$ cat src/rtl/ber_window_counter_pkg.sv
`default_nettype none
// ============================================================================
//  Package     : ber_pkg
//  Description : Shared types, default sizing and helper functions for the
//                BER window counter and its LCD-side consumers.
//  Revision    : 1.0 - initial release
// ============================================================================
package ber_pkg;

  // Counting state: bytes are discarded in WARMUP and accumulated in COUNT
  typedef enum logic [0:0] {
    WARMUP = 1'b0,
    COUNT  = 1'b1
  } state_t;

  localparam int C_DEF_DW          = 8;
  localparam int C_DEF_WINDOW_BITS = 1_048_576;
  localparam int C_DEF_SKIP_BYTES  = 64;
  localparam int C_DEF_GAP_TIMEOUT = 1024;

  // Ceiling log2; clog2(N+1) gives the width that can hold the value N
  function automatic int clog2(input int value);
    int r;
    r = 0;
    while ((64'd1 << r) < 64'(value)) r++;
    return r;
  endfunction

endpackage : ber_pkg
`default_nettype wire

$ cat src/rtl/ber_window_counter_if.sv
`default_nettype none
// ============================================================================
//  Interface   : ber_window_counter_if
//  Description : Raw sent/received byte tap plus the snapshot valid/ack
//                handshake towards the BER formatter.
//  Revision    : 1.0 - initial release
// ============================================================================
interface ber_window_counter_if #(
  parameter int DW = ber_pkg::C_DEF_DW,
  parameter int CW = ber_pkg::clog2(ber_pkg::C_DEF_WINDOW_BITS + 1)
);

  logic          valid_i;
  logic [DW-1:0] sent_data;
  logic [DW-1:0] recv_data;
  logic          snap_valid;
  logic          snap_ack;
  logic [CW-1:0] snap_bits;
  logic [CW-1:0] snap_errs;
  logic          snap_overrun;
  logic          in_sync;

  // Producer of raw bytes and consumer of snapshots
  modport master (
    output valid_i, sent_data, recv_data, snap_ack,
    input  snap_valid, snap_bits, snap_errs, snap_overrun, in_sync
  );

  // The counter itself
  modport slave (
    input  valid_i, sent_data, recv_data, snap_ack,
    output snap_valid, snap_bits, snap_errs, snap_overrun, in_sync
  );

endinterface : ber_window_counter_if
`default_nettype wire

$ cat src/rtl/ber_window_counter_popcount.sv
`default_nettype none
// ============================================================================
//  Module      : popcount
//  Description : Combinational population count of a DW-bit vector.
//  Revision    : 1.0 - initial release
// ============================================================================
module popcount #(
  parameter int DW = ber_pkg::C_DEF_DW,
  parameter int PW = ber_pkg::clog2(DW + 1)
) (
  input  wire logic [DW-1:0] i_diff,
  output logic      [PW-1:0] o_pop
);

  // Sum the set bits of the difference vector
  always_comb begin
    o_pop = '0;
    for (int i = 0; i < DW; i++) begin
      o_pop = o_pop + PW'(i_diff[i]);
    end
  end

endmodule : popcount
`default_nettype wire

$ cat src/rtl/ber_window_counter.sv
`default_nettype none
// ============================================================================
//  Module      : ber_window_counter
//  Description : Bit-error counter over fixed windows of raw sent/received
//                bytes. Three-stage pipeline (xor, popcount, accumulate),
//                warm-up discard after start/clear/link gap, and a
//                valid/ack snapshot register with sticky overrun flag.
//  Revision    : 1.0 - initial release
// ============================================================================
module ber_window_counter
  import ber_pkg::*;
#(
  parameter int DW          = C_DEF_DW,
  parameter int WINDOW_BITS = C_DEF_WINDOW_BITS,
  parameter int CW          = clog2(WINDOW_BITS + 1),
  parameter int SKIP_BYTES  = C_DEF_SKIP_BYTES,
  parameter int GAP_TIMEOUT = C_DEF_GAP_TIMEOUT
) (
  input  wire logic           CLK,
  input  wire logic           nRST,
  input  wire logic           clear,
  ber_window_counter_if.slave bus
);

  localparam int PW  = clog2(DW + 1);
  // Skip counter only ever holds 0..SKIP_BYTES-1, gap counter 0..GAP_TIMEOUT-1
  localparam int SKW = (SKIP_BYTES  > 1) ? clog2(SKIP_BYTES)  : 1;
  localparam int GW  = (GAP_TIMEOUT > 1) ? clog2(GAP_TIMEOUT) : 1;

  localparam logic [CW-1:0]  c_WIN       = CW'(WINDOW_BITS);
  localparam logic [CW-1:0]  c_DW        = CW'(DW);
  localparam logic [SKW-1:0] c_SKIP_LAST = SKW'(SKIP_BYTES - 1);
  localparam logic [GW-1:0]  c_GAP_LAST  = GW'(GAP_TIMEOUT - 1);

  // Pipeline registers
  logic [DW-1:0]  r_diff;
  logic           r_v1;
  logic [PW-1:0]  r_pop;
  logic           r_v2;
  logic [PW-1:0]  w_pop;

  // Accumulation state
  state_t         r_state;
  logic           r_in_sync;
  logic [SKW-1:0] r_skip_cnt;
  logic [GW-1:0]  r_gap_cnt;
  logic [CW-1:0]  r_bit_acc;
  logic [CW-1:0]  r_err_acc;
  logic           r_evt;
  logic [CW-1:0]  r_evt_errs;

  // Snapshot register
  logic           r_snap_valid;
  logic [CW-1:0]  r_snap_bits;
  logic [CW-1:0]  r_snap_errs;
  logic           r_snap_overrun;

  logic [CW-1:0]  w_bit_next;
  logic [CW-1:0]  w_err_next;

  assign w_bit_next = r_bit_acc + c_DW;
  assign w_err_next = r_err_acc + CW'(r_pop);

  // P1: difference of sent and received byte
  always_ff @(posedge CLK or negedge nRST) begin
    if (!nRST) begin
      r_diff <= '0;
      r_v1   <= 1'b0;
    end else if (clear) begin
      r_diff <= '0;
      r_v1   <= 1'b0;
    end else begin
      r_diff <= bus.sent_data ^ bus.recv_data;
      r_v1   <= bus.valid_i;
    end
  end

  popcount #(
    .DW (DW),
    .PW (PW)
  ) u_popcount (
    .i_diff (r_diff),
    .o_pop  (w_pop)
  );

  // P2: error bits in the byte
  always_ff @(posedge CLK or negedge nRST) begin
    if (!nRST) begin
      r_pop <= '0;
      r_v2  <= 1'b0;
    end else if (clear) begin
      r_pop <= '0;
      r_v2  <= 1'b0;
    end else begin
      r_pop <= w_pop;
      r_v2  <= r_v1;
    end
  end

  // P3: warm-up skipping, window accumulation and link-gap abort
  always_ff @(posedge CLK or negedge nRST) begin
    if (!nRST) begin
      r_state    <= WARMUP;
      r_in_sync  <= 1'b0;
      r_skip_cnt <= '0;
      r_gap_cnt  <= '0;
      r_bit_acc  <= '0;
      r_err_acc  <= '0;
      r_evt      <= 1'b0;
      r_evt_errs <= '0;
    end else if (clear) begin
      r_state    <= WARMUP;
      r_in_sync  <= 1'b0;
      r_skip_cnt <= '0;
      r_gap_cnt  <= '0;
      r_bit_acc  <= '0;
      r_err_acc  <= '0;
      r_evt      <= 1'b0;
      r_evt_errs <= '0;
    end else begin
      r_evt <= 1'b0;
      case (r_state)
        WARMUP: begin
          if (SKIP_BYTES == 0) begin
            r_state   <= COUNT;
            r_in_sync <= 1'b1;
          end else if (r_v2) begin
            // The byte that completes the warm-up is itself discarded
            if (r_skip_cnt == c_SKIP_LAST) begin
              r_skip_cnt <= '0;
              r_state    <= COUNT;
              r_in_sync  <= 1'b1;
            end else begin
              r_skip_cnt <= r_skip_cnt + SKW'(1);
            end
          end
        end
        COUNT: begin
          if (r_v2) begin
            r_gap_cnt <= '0;
            if (w_bit_next == c_WIN) begin
              // Window complete: hand the total to the snapshot stage
              r_evt      <= 1'b1;
              r_evt_errs <= w_err_next;
              r_bit_acc  <= '0;
              r_err_acc  <= '0;
            end else begin
              r_bit_acc <= w_bit_next;
              r_err_acc <= w_err_next;
            end
          end else if (r_gap_cnt == c_GAP_LAST) begin
            // Link went quiet: drop the partial window and resynchronise
            r_gap_cnt <= '0;
            r_bit_acc <= '0;
            r_err_acc <= '0;
            r_state   <= WARMUP;
            r_in_sync <= 1'b0;
          end else begin
            r_gap_cnt <= r_gap_cnt + GW'(1);
          end
        end
        default: begin
          r_state   <= WARMUP;
          r_in_sync <= 1'b0;
        end
      endcase
    end
  end

  // Snapshot register: load on window completion, release on ack
  always_ff @(posedge CLK or negedge nRST) begin
    if (!nRST) begin
      r_snap_valid   <= 1'b0;
      r_snap_bits    <= '0;
      r_snap_errs    <= '0;
      r_snap_overrun <= 1'b0;
    end else if (clear) begin
      // Data is left in place so the display keeps its last reading
      r_snap_valid   <= 1'b0;
      r_snap_overrun <= 1'b0;
    end else if (r_evt) begin
      r_snap_valid <= 1'b1;
      r_snap_bits  <= c_WIN;
      r_snap_errs  <= r_evt_errs;
      // Overwriting only counts as overrun when the old one was not taken
      if (r_snap_valid && !bus.snap_ack) begin
        r_snap_overrun <= 1'b1;
      end
    end else if (r_snap_valid && bus.snap_ack) begin
      r_snap_valid <= 1'b0;
    end
  end

  assign bus.snap_valid   = r_snap_valid;
  assign bus.snap_bits    = r_snap_bits;
  assign bus.snap_errs    = r_snap_errs;
  assign bus.snap_overrun = r_snap_overrun;
  assign bus.in_sync      = r_in_sync;

endmodule : ber_window_counter
`default_nettype wire

$ cat src/flat_wrapper.sv
// flat-port wrapper written by rule: the top's interface ports become plain ports
module ber_window_counter_flat import ber_pkg::*;
#(
  parameter int DW          = C_DEF_DW,
  parameter int WINDOW_BITS = C_DEF_WINDOW_BITS,
  parameter int CW          = clog2(WINDOW_BITS + 1),
  parameter int SKIP_BYTES  = C_DEF_SKIP_BYTES,
  parameter int GAP_TIMEOUT = C_DEF_GAP_TIMEOUT
)
  (CLK, nRST, clear, bus_valid_i, bus_sent_data, bus_recv_data, bus_snap_ack, bus_snap_valid, bus_snap_bits, bus_snap_errs, bus_snap_overrun, bus_in_sync);
  ber_window_counter_if #(.DW(DW), .CW(CW)) bus_i ();
  input  wire logic CLK;
  input  wire logic nRST;
  input  wire logic clear;
  input wire logic [$bits(bus_i.valid_i)-1:0] bus_valid_i;
  input wire logic [$bits(bus_i.sent_data)-1:0] bus_sent_data;
  input wire logic [$bits(bus_i.recv_data)-1:0] bus_recv_data;
  input wire logic [$bits(bus_i.snap_ack)-1:0] bus_snap_ack;
  output wire logic [$bits(bus_i.snap_valid)-1:0] bus_snap_valid;
  output wire logic [$bits(bus_i.snap_bits)-1:0] bus_snap_bits;
  output wire logic [$bits(bus_i.snap_errs)-1:0] bus_snap_errs;
  output wire logic [$bits(bus_i.snap_overrun)-1:0] bus_snap_overrun;
  output wire logic [$bits(bus_i.in_sync)-1:0] bus_in_sync;
  assign bus_i.valid_i = bus_valid_i;
  assign bus_i.sent_data = bus_sent_data;
  assign bus_i.recv_data = bus_recv_data;
  assign bus_i.snap_ack = bus_snap_ack;
  assign bus_snap_valid = bus_i.snap_valid;
  assign bus_snap_bits = bus_i.snap_bits;
  assign bus_snap_errs = bus_i.snap_errs;
  assign bus_snap_overrun = bus_i.snap_overrun;
  assign bus_in_sync = bus_i.in_sync;
  ber_window_counter #(.DW(DW), .WINDOW_BITS(WINDOW_BITS), .CW(CW), .SKIP_BYTES(SKIP_BYTES), .GAP_TIMEOUT(GAP_TIMEOUT)) u_core (.CLK(CLK), .nRST(nRST), .clear(clear), .bus(bus_i));
endmodule
$ cat config.mk
export PLATFORM = ihp-sg13g2
export DESIGN_NAME = ber_window_counter_flat
export DESIGN_NICKNAME = d
export VERILOG_FILES = /design/src/rtl/ber_window_counter_pkg.sv /design/src/rtl/ber_window_counter_if.sv /design/src/rtl/ber_window_counter_popcount.sv /design/src/rtl/ber_window_counter.sv /design/src/flat_wrapper.sv
export SDC_FILE = /design/constraint.sdc
export NUM_CORES = 1
export LEC_CHECK = 0
export BUFFER_PORTS_ARGS = -buffer_cell sg13g2_buf_2
export CAP_MARGIN = 30
export CORE_ASPECT_RATIO = 0.6
export CORE_MARGIN = 30
export CORE_UTILIZATION = 40
export CTS_CLUSTER_SIZE = 6
export DETAILED_ROUTE_END_ITERATION = 8
export SYNTH_ARGS = -nofsm -noshare
export SYNTH_HDL_FRONTEND = slang
export SYNTH_SLANG_ARGS = --single-unit
$ cat constraint.sdc
create_clock -name CLK -period 2.05 [get_ports CLK]
set_input_delay 0.205 -clock CLK [delete_from_list [all_inputs] [get_ports CLK]]
set_output_delay 0.205 -clock CLK [all_outputs]
set_load 0.01 [all_outputs]
==> flow_metrics.tcl, run 1 <==
set metrics [dict create \
    run_status "finished with violations" \
    violated_checks "fanout limit" \
    final_max_slew_viol_count 0 \
    grt_util_metal2_pct 11.7 \
    core.rowCount 33 \
    core_area_um2 26700 \
    worst-slew-pin-transition_ns 0.630 \
    fin_crit_ns 1.74 \
    unrepaired_setup_endpoints_after_global_routing "no" \
    antenna_found_initial 0 \
    cp_slowest_cell "sg13g2_o21ai_1" \
    critical_path.reg2reg.endpoint "u_core.r_err_acc[17]$_DFFE_PN0P_" \
    chipHeight_um 189 \
    global_route.overflow_total 0 \
    ff_to_ff_start "u_core.r_err_acc[0]$_DFFE_PN0P_" \
    cts_tree "done" \
    dr.first_iter.drc_count 183 \
    cpMostUsedCell "sg13g2_o21ai_1" \
    groute.usage.overall_pct 5.21 \
    reported_max_cap_violation_count 0 \
    ys_dominant_reg_cell "sg13g2_dfrbpq_1" \
    cp_slowest_stage_delay_ns 0.31 \
    initial_utilization_pct 41.4 \
    tritoncts.num_buffers 49 \
    postSynthCellCount 639 \
    grt_pass1_vias 5023 \
    critical_path_peak_fanout 8 \
    grt_pass1_wl_mm 32.4 \
    design.final.nets 771 \
    ys_warn_count 1 \
    maxClockFrequency_ghz 0.576 \
    synth.avg_cell_area_um2 17.3 \
    clock_latency_ns 0.36 \
    crit_required_ns 2.29 \
    drc 0 \
    route.final.wire_length_mm 20.2 \
    grt_busiest_layer "Metal2" \
    place_hpwl_mm 15.4 \
    finish.cell_count_without_fillers 759 \
    sequential_cell_area_fraction_in_the_yosys_report_pct 51.9 \
    critical_path_origin "u_core.r_err_acc[0]$_DFFE_PN0P_" \
    io_pins 66 \
    total_clock_sinks 117 \
    placement.io_buffers 45 \
    drt-vias-per-instance 6.20 \
    path_clk_slew_ns 0.02 \
    grt_start_max_net_pins 17 \
    maximum_vdd_drop_v 0.0102 \
    cts_max_level 5 \
    route.vias.total 4705 \
    place.gp.congestion 0.525 \
    wl_per_cell_um 26.6 \
    synth-seq-cells 117 \
    detail_route.first_pass.iterations 4 \
    postRouteAntennaNets 0 \
    timing_worst_setup_path_type "reg2reg" \
    skew_ns 0.00872 \
    yosysUniqueCellTypes 35 \
    leakage_uw 0.947 \
    report.final.setup_viol 0 \
    hold_path_class "in2reg" \
    num_tap_cells 0 \
    power-per-cell-area_nw_per_um2 508 \
    number_of_post_cts_setup_repair_buffers 0 \
    min_to "u_core.r_diff[5]$_DFF_PN0_" \
    globalRoutemetal4Util_pct 0.0165 \
    ff2ff_setup_slack_ns 0.31 \
    finalCritPeriodShare_pct 84.7 \
    crit_chain "nand3_1 -> a221oi_1 -> o21ai_1 -> buf_1 -> nor4_2 -> o21ai_1 -> mux2_1" \
    timing.final.hold_violations 0 \
    crit_path_start_kind "register" \
    clockRootBuffer "sg13g2_buf_8" \
    areaGrowthSynthToFinish_pct 17.0 \
    final_core_util_pct 48.4 \
    globalRoutemetal3Util_pct 9.33 \
    r2r_cells 7 \
    final_layout_size_suffix_gt1_share_pct 13.7 \
    final.setup.tns_ns 0 \
    die-area_um2 51800 \
    setup.worst_path.end_class "register" \
    min_delay_path_depth 3 \
    pins_over_their_fanout_limit 1 \
    post-place-cells 698 \
    clk_path_buf_depth 3 \
    slew_headroom_pct 74.9 \
    die_width_um 275 \
    mappedNetlistArea_um2 11000 \
    hold_path.startpoint "bus_recv_data[5]" \
    antenna_cells 0 \
    critical_path_arrival_ns 1.98 \
]
==> kinds of logic after synthesis <==
| kind of cell | count (synthesis) | synth area share, % |
|---|---|---|
| buffers and inverters | 87 | 7.32 |
| muxes | 27 | 4.43 |
| DFF | 117 | 51.9 |
| AOI/OAI and AO/OA | 142 | 12.9 |
| and+or+nand+nor | 220 | 17.5 |
| other | 1 | 0.0657 |
| xor gates and xnor gates | 45 | 5.91 |
==> what timing repair did <==
action,4_1_cts,5_1_grt
hold buffers,1,0
endpoints found under the hold margin,1,0
resized for setup,0,0
==> flip-flops by register name, indices dropped and copies added (netlist names) <==
signal and count:
u_core.bus.in_sync 1, u_core.bus.snap_bits 1, u_core.bus.snap_errs 21, u_core.bus.snap_overrun 1, u_core.bus.snap_valid 1, u_core.r_bit_acc 18, u_core.r_diff 8, u_core.r_err_acc 21
u_core.r_evt 1, u_core.r_evt_errs 21, u_core.r_gap_cnt 10, u_core.r_pop 4, u_core.r_skip_cnt 6, u_core.r_state 1, u_core.r_v1 1, u_core.r_v2 1
==> synth_stat cells, types with 2 or more instances <==
| master | number | area, um^2 |
|---|---|---|
| sg13g2_o21ai_1 | 84 | 762 |
| sg13g2_and3_1 | 7 | 88.9 |
| sg13g2_buf_1 | 41 | 298 |
| sg13g2_a221oi_1 | 2 | 29.0 |
| sg13g2_or3_1 | 4 | 50.8 |
| sg13g2_nand2_1 | 57 | 414 |
| sg13g2_or2_1 | 5 | 45.4 |
| sg13g2_nor2b_1 | 7 | 63.5 |
| sg13g2_nor4_1 | 12 | 131 |
| sg13g2_xor2_1 | 7 | 102 |
| sg13g2_xnor2_1 | 38 | 552 |
| sg13g2_a22oi_1 | 13 | 141 |
| sg13g2_nand3b_1 | 2 | 25.4 |
| sg13g2_a21oi_1 | 16 | 145 |
| sg13g2_nor3_2 | 2 | 32.7 |
| sg13g2_a21o_1 | 26 | 330 |
| sg13g2_nand2b_1 | 6 | 54.4 |
| sg13g2_buf_8 | 11 | 259 |
| sg13g2_nor2_1 | 61 | 443 |
| sg13g2_nand3_1 | 16 | 145 |
| sg13g2_buf_2 | 12 | 109 |
| sg13g2_inv_1 | 21 | 114 |
| sg13g2_mux2_1 | 27 | 490 |
| sg13g2_nor4_2 | 3 | 65.3 |
| sg13g2_and4_1 | 2 | 29.0 |
| sg13g2_buf_4 | 2 | 29.0 |
| sg13g2_nand4_1 | 7 | 76.2 |
| sg13g2_nor3_1 | 14 | 127 |
| sg13g2_and2_1 | 12 | 109 |
| sg13g2_dfrbpq_1 | 117 | 5730 |
==> cell usage in the layout (no fill, tap or decap), types with 2 or more instances in the layout <==
| master | n |
|---|---|
| sg13g2_nor4_2 | 3 |
| sg13g2_nand4_1 | 7 |
| sg13g2_a21oi_1 | 16 |
| sg13g2_nor4_1 | 12 |
| sg13g2_nor2b_1 | 7 |
| sg13g2_tielo | 20 |
| sg13g2_o21ai_1 | 84 |
| sg13g2_buf_8 | 33 |
| sg13g2_nand2_1 | 57 |
| sg13g2_and2_1 | 12 |
| sg13g2_or2_1 | 5 |
| sg13g2_nor2_1 | 61 |
| sg13g2_nand3_1 | 16 |
| sg13g2_xnor2_1 | 38 |
| sg13g2_inv_1 | 32 |
| sg13g2_a221oi_1 | 2 |
| sg13g2_nand2b_1 | 6 |
| sg13g2_nand3b_1 | 2 |
| sg13g2_a22oi_1 | 13 |
| sg13g2_buf_16 | 16 |
| sg13g2_nor3_1 | 14 |
| sg13g2_and3_1 | 7 |
| sg13g2_a21o_1 | 26 |
| sg13g2_dfrbpq_1 | 117 |
| sg13g2_buf_1 | 59 |
| sg13g2_xor2_1 | 7 |
| sg13g2_and4_1 | 2 |
| sg13g2_or3_1 | 4 |
| sg13g2_buf_2 | 46 |
| sg13g2_nor3_2 | 2 |
| sg13g2_mux2_1 | 27 |
==> worst max-delay path by stage <==
stage,end
after floorplan,u_core.r_err_acc[19]$_DFFE_PN0P_
final,u_core.r_err_acc[17]$_DFFE_PN0P_
after global placement,u_core.r_evt_errs[17]$_DFFE_PN0P_
after global routing,u_core.r_evt_errs[17]$_DFFE_PN0P_
after detailed placement,u_core.r_evt_errs[17]$_DFFE_PN0P_
after CTS,u_core.r_evt_errs[17]$_DFFE_PN0P_
==> worst max-delay path, delay by kind of cell, from the launching register on <==
family | cells | cell delay (ns)
compound gates | 3 | 0.72
buf+inv | 1 | 0.21
flops | 1 | 0.23
mux | 1 | 0.12
simple gates | 2 | 0.35
==> report_power, final <==
| part | total [uW] | internal, uW | switching (uW) |
|---|---|---|---|
| combinational | 194 | 73.2 | 121 |
| sequential | 3150 | 3130 | 21.3 |
| clock | 3220 | 2320 | 895 |
| total | 6560 | 5530 | 1040 |
==> per-stage QoR <==
step                      power, uW  worst slack [ns]  hold WS (ns)  instance area [um^2]
final                          6560             0.313        0.0254                 12900
after detailed placement       3370             0.317         0.250                 11400
after global routing           6730             0.166       0.00775                 12900
after global placement         3360             0.382         0.253                 11400
after floorplan                3300             0.737         0.246                 11200
after CTS                      6590             0.329     0.0000683                 12900
==> final cells by class <==
| type | instances | area [um^2] |
|---|---|---|
| clock buffers | 49 | 1500 |
| clock inverters | 11 | 59.9 |
| fillers | 1500 | 13800 |
| inverters | 21 | 114 |
| multi-input cells | 434 | 4500 |
| flip-flops and latches | 117 | 5730 |
| tie cells | 20 | 145 |
| repair buffers | 107 | 876 |
==> routing by layer <==
layer	wire [um]	share of wire, %
Metal2	9870	49
Metal3	9940	49
Metal4	385	1.9
Metal5	0	0
Power figures use the tool's default switching activity.
==> run 2, diff against run 1 <==
==> constraint.sdc (replaced) <==
create_clock -name CLK -period 1.7 [get_ports CLK]
set_input_delay 0.17 -clock CLK [delete_from_list [all_inputs] [get_ports CLK]]
set_output_delay 0.17 -clock CLK [all_outputs]
set_load 0.01 [all_outputs]
==> flow_metrics.tcl, run 2 (synthesis results as in run 1) <==
set metrics [dict create \
    run_status "finished with violations" \
    violated_checks "fanout limit" \
    grt_pass1_vias 4853 \
    switching_share_pct 15.9 \
    place.gp.congestion 0.524 \
    power-per-cell-area_nw_per_um2 602 \
    antenna_found_initial 0 \
    worst-slew-pin-transition_ns 0.441 \
    leakage_uw 0.926 \
    tritoncts.num_buffers 49 \
    route.final.wire_length_mm 20.4 \
    drc 0 \
    core.rowCount 33 \
    cts_tree "done" \
    io_pins 66 \
    grt_start_max_net_pins 17 \
    grt_util_metal2_pct 11.8 \
    die_width_um 275 \
    crit_path_start_kind "register" \
    p_comb_share_pct 3.3 \
    maxClockFrequency_ghz 0.637 \
    final_max_slew_viol_count 0 \
    groute.usage.overall_pct 5.20 \
    finish.cell_count_without_fillers 777 \
    initial_utilization_pct 41.4 \
    ctsHoldBuffers 16 \
    critical_path_peak_fanout 8 \
    power_frac_seq_pct 47.7 \
    report.final.setup_viol 0 \
    skew_ns 0.00440 \
    detail_route.first_pass.iterations 4 \
    path_clk_slew_ns 0.02 \
    core_area_um2 26700 \
    final_core_util_pct 49.5 \
    placement.io_buffers 45 \
    ff2ff_setup_slack_ns 0.13 \
    final.setup.tns_ns 0 \
    chipHeight_um 189 \
    layout_commonest_cell "sg13g2_dfrbpq_1" \
    global_route.overflow_total 0 \
    slew_headroom_pct 82.4 \
    crit_required_ns 1.94 \
    die-area_um2 51800 \
    globalRoutemetal4Util_pct 0.0247 \
    cts_max_level 5 \
    fin_crit_ns 1.57 \
    design.final.nets 789 \
    intPower_uw 6690 \
    setup.worst_path.end_class "register" \
    globalRoutemetal3Util_pct 9.22 \
    count_of_instances_resized_after_the_clock_tree_is_built 0 \
    wl_per_cell_um 26.2 \
    route.vias.total 4695 \
    timing.final.hold_violations 0 \
    final_layout_size_suffix_gt1_share_pct 14.4 \
    maximum_vdd_drop_v 0.0112 \
    p_sw_uw 1270 \
    postRouteAntennaNets 0 \
    r2r_cells 8 \
    power.share.clock_pct 49.0 \
    reported_max_cap_violation_count 0 \
    number_of_post_cts_setup_repair_buffers 0 \
    min_delay_path_depth 3 \
    post-place-cells 701 \
    areaGrowthSynthToFinish_pct 19.6 \
    layout.cells.most_common_list "sg13g2_dfrbpq_1 (117), sg13g2_o21ai_1 (84), sg13g2_nor2_1 (61)" \
    num_tap_cells 0 \
    dr.first_iter.drc_count 262 \
    pins_over_their_fanout_limit 1 \
    grt_busiest_layer "Metal2" \
    grt_pass1_wl_mm 31.9 \
    timing_worst_setup_path_type "reg2reg" \
    total_clock_sinks 117 \
    clock_latency_ns 0.36 \
    critical_path_arrival_ns 1.81 \
    clk_path_buf_depth 3 \
    unrepaired_setup_endpoints_after_global_routing "no" \
    hold_path_class "in2reg" \
    clockRootBuffer "sg13g2_buf_8" \
    finalCritPeriodShare_pct 92.4 \
    drt-vias-per-instance 6.04 \
    antenna_cells 0 \
    place_hpwl_mm 15.2 \
]
run 2: cell count changes in the layout (fill, tap and decap cells not counted):
cell | previous run | this run
sg13g2_buf_2 | 46 | 53
sg13g2_buf_4 | 1 | 2
sg13g2_dlygate4sd3_1 | 1 | 16
sg13g2_buf_1 | 59 | 54
run 2: layout make-up:
cell class | count | area (um^2)
Tie cell | 20 | 145
Timing Repair Buffer | 125 | 1160
Fill cell | 1522 | 13500
Sequential cell | 117 | 5730
Clock buffer | 49 | 1500
Multi-Input combinational cell | 434 | 4500
Clock inverter | 11 | 59.9
Inverter | 21 | 114
run 2: critical path: stages (launching register included):
cell             delay, ns
sg13g2_dfrbpq_1       0.23
sg13g2_a21oi_1        0.12
sg13g2_a221oi_1       0.27
sg13g2_o21ai_1        0.11
sg13g2_buf_1          0.15
sg13g2_buf_1          0.18
sg13g2_buf_1          0.12
sg13g2_nor4_1         0.16
sg13g2_a21o_1         0.11
run 2: metrics by stage:
| step | setup slack (ns) | hold slack, ns | total power [uW] | instance area, um^2 |
|---|---|---|---|---|
| final | 0.130 | 0.0149 | 7960 | 13200 |
| after global routing | 0.0239 | 0.00980 | 8180 | 13200 |
| after CTS | 0.163 | 0.00565 | 8000 | 13200 |
| after detailed placement | 0.157 | 0.255 | 4060 | 11400 |
| after global placement | 0.213 | 0.256 | 4050 | 11400 |
| after floorplan | 0.387 | 0.246 | 3980 | 11200 |
run 2: power by group through the flow:
| stage | Clock (uW) | Combinational [uW] | Sequential, uW |
|---|---|---|---|
| after floorplan | 0 | 166 | 3820 |
| after global placement | 0 | 224 | 3830 |
| after detailed placement | 0 | 231 | 3830 |
| after CTS | 3940 | 263 | 3800 |
| after global routing | 4090 | 294 | 3800 |
| final | 3900 | 263 | 3800 |
run 2: final timing paths:
path	startpoint	end
max	u_core.r_pop[0]$_DFF_PN0_	u_core.r_err_acc[9]$_DFFE_PN0P_
min in group asynchronous	nRST	u_core.bus.snap_errs[8]$_DFFE_PN0P_
max in group asynchronous	nRST	u_core.r_bit_acc[3]$_DFFE_PN0P_
min reg2reg	u_core.r_v1$_DFF_PN0_	u_core.r_v2$_DFF_PN0_
max reg2reg	u_core.r_pop[0]$_DFF_PN0_	u_core.r_err_acc[9]$_DFFE_PN0P_
min	bus_sent_data[7]	u_core.r_diff[7]$_DFF_PN0_
run 2: per-layer routing:
layer | up-vias | share of wire [%] | wire length, um
Metal1 | 2503 | - | -
Metal2 | 2095 | 50 | 10200
Metal3 | 91 | 48 | 9740
Metal4 | 6 | 2.4 | 495
Metal5 | - | 0.054 | 11
==> run 3, diff against run 2 <==
--- a/config.mk
+++ b/config.mk
@@ -7,7 +7,7 @@
 export LEC_CHECK = 0
 export BUFFER_PORTS_ARGS = -buffer_cell sg13g2_buf_2
 export CAP_MARGIN = 30
-export CORE_ASPECT_RATIO = 0.6
+export CORE_ASPECT_RATIO = 1.1
 export CORE_MARGIN = 30
 export CORE_UTILIZATION = 40
 export CTS_CLUSTER_SIZE = 6
==> flow_metrics.tcl, run 3 (synthesis results as in run 1) <==
set metrics [dict create \
    run_status "finished with violations" \
    violated_checks "fanout limit" \
    power.share.clock_pct 48.7 \
    report.final.setup_viol 0 \
    stdcell_area_um2 13300 \
    route.final.wire_length_mm 19.6 \
    reported_max_cap_violation_count 0 \
    slew_headroom_pct 82.2 \
    power_frac_seq_pct 47.9 \
    critical_path.reg2reg.endpoint "u_core.r_evt_errs[16]$_DFFE_PN0P_" \
    chipHeight_um 234 \
    critical_path_peak_fanout 7 \
    maxClockFrequency_ghz 0.644 \
    p_comb_share_pct 3.3 \
    final_layout_size_suffix_gt1_share_pct 14.0 \
    final.setup.tns_ns 0 \
    detail_route.first_pass.iterations 4 \
    totalPowerFinal_uw 7930 \
    grt_pass1_wl_mm 31.4 \
    path_clk_slew_ns 0.02 \
    clockRootBuffer "sg13g2_buf_8" \
    setup.worst_path.end_class "register" \
    timing.final.hold_violations 0 \
    p_sw_uw 1240 \
    grt_pass1_vias 4817 \
    post-place-cells 701 \
    cts_tree "done" \
    drt-vias-per-instance 6.15 \
    ff_to_ff_start "u_core.r_err_acc[0]$_DFFE_PN0P_" \
    clock_latency_ns 0.37 \
    wl_per_cell_um 25.1 \
    antenna_found_initial 0 \
    pins_over_their_fanout_limit 1 \
    layout.cells.most_common_list "sg13g2_dfrbpq_1 (117), sg13g2_o21ai_1 (84), sg13g2_nor2_1 (61)" \
    finish.cell_count_without_fillers 780 \
    design.final.nets 792 \
    placement.io_buffers 45 \
    io_pins 66 \
    worst-slew-pin-transition_ns 0.446 \
    place_hpwl_mm 14.3 \
    skew_ns 0.0174 \
    switching_share_pct 15.6 \
    setup.worst_path.end "u_core.r_evt_errs[16]$_DFFE_PN0P_" \
    core.rowCount 46 \
    num_tap_cells 0 \
    crit_required_ns 1.95 \
    final_max_slew_viol_count 0 \
    r2r_cells 8 \
    route.vias.total 4796 \
    global_route.overflow_total 0 \
    ff2ff_setup_slack_ns 0.15 \
    intPower_uw 6700 \
    hold_path_class "in2async" \
    groute.usage.overall_pct 5.17 \
    core_area_um2 27500 \
    timing_worst_setup_path_type "reg2reg" \
    areaGrowthSynthToFinish_pct 20.0 \
    tritoncts.num_buffers 49 \
    antenna_cells 0 \
    initial_utilization_pct 40.2 \
    maximum_vdd_drop_v 0.0228 \
    clk_path_buf_depth 3 \
    layout_commonest_cell "sg13g2_dfrbpq_1" \
    critical_path_origin "u_core.r_err_acc[0]$_DFFE_PN0P_" \
    drc 0 \
    fin_crit_ns 1.55 \
    die_width_um 218 \
    dr.first_iter.drc_count 287 \
    cts_max_level 5 \
    critical_path_arrival_ns 1.80 \
    leakage_uw 0.979 \
    finalCritPeriodShare_pct 91.3 \
    grt_start_max_net_pins 17 \
    crit_path_start_kind "register" \
    postRouteAntennaNets 0 \
    place.gp.congestion 0.538 \
    die-area_um2 51200 \
    unrepaired_setup_endpoints_after_global_routing "no" \
    total_cell_area_at_the_placement_stage_um2 11400 \
    power-per-cell-area_nw_per_um2 598 \
    total_clock_sinks 117 \
]
run 3: how the worst min path moves through the flow:
stage                                startpoint                                 to
after global placement    u_core.r_v1$_DFF_PN0_              u_core.r_v2$_DFF_PN0_
after detailed placement  u_core.r_v1$_DFF_PN0_              u_core.r_v2$_DFF_PN0_
final                                      nRST    u_core.r_err_acc[2]$_DFFE_PN0P_
after CTS                          bus_snap_ack  u_core.bus.snap_valid$_DFFE_PN0P_
after global routing                       nRST    u_core.r_err_acc[2]$_DFFE_PN0P_
after floorplan           u_core.r_v1$_DFF_PN0_              u_core.r_v2$_DFF_PN0_
run 3: critical path: stages, from the launching register on:
cell             delay, ns
sg13g2_dfrbpq_1       0.25
sg13g2_a21oi_1        0.14
sg13g2_a221oi_1       0.29
sg13g2_o21ai_1        0.13
sg13g2_buf_4          0.12
sg13g2_buf_1          0.10
sg13g2_nor3_1         0.21
sg13g2_xnor2_1        0.14
sg13g2_o21ai_1        0.07
run 3: cell type report:
type | instances | area, um^2
flip-flops and latches | 117 | 5730
tie cells | 20 | 145
inverters | 21 | 114
clock inverters | 11 | 59.9
multi-input cells | 434 | 4500
repair buffers | 128 | 1200
fillers | 1541 | 14200
clock buffers | 49 | 1500
run 3: timing repair:
action | in CTS | in global routing
setup endpoints to repair | 0 | 1
hold buffers | 18 | 0
setup buffers | 0 | 1
endpoints found under the hold margin | 10 | 0
resized for setup | 0 | 0
run 3: per-stage QoR:
| stage | setup WS [ns] | hold slack (ns) | utilization (%) |
|---|---|---|---|
| after floorplan | 0.387 | 0.246 | - |
| after global placement | 0.170 | 0.252 | 41.5 |
| after detailed placement | 0.0855 | 0.251 | 41.5 |
| after CTS | 0.0799 | 0.00663 | 48.2 |
| after global routing | 0.0558 | 0.0232 | 48.3 |
| final | 0.147 | 0.0271 | 48.3 |
run 3: metal layers:
layer	routed length, um	GRT usage (%)	share of wire (%)
Metal2	10600	13.3	54
Metal3	8390	7.95	43
Metal4	588	0.0171	3.0
Metal5	0	0	0
run 3: power by group through the flow:
stage / clock (uW) / sequential [uW] / combinational (uW)
4_1_cts: 3920 / 3800 / 259
3_5_place_dp: 0 / 3830 / 223
5_1_grt: 4070 / 3800 / 294
2_1_floorplan: 0 / 3820 / 166
6_report: 3870 / 3800 / 264
3_3_place_gp: 0 / 3830 / 215
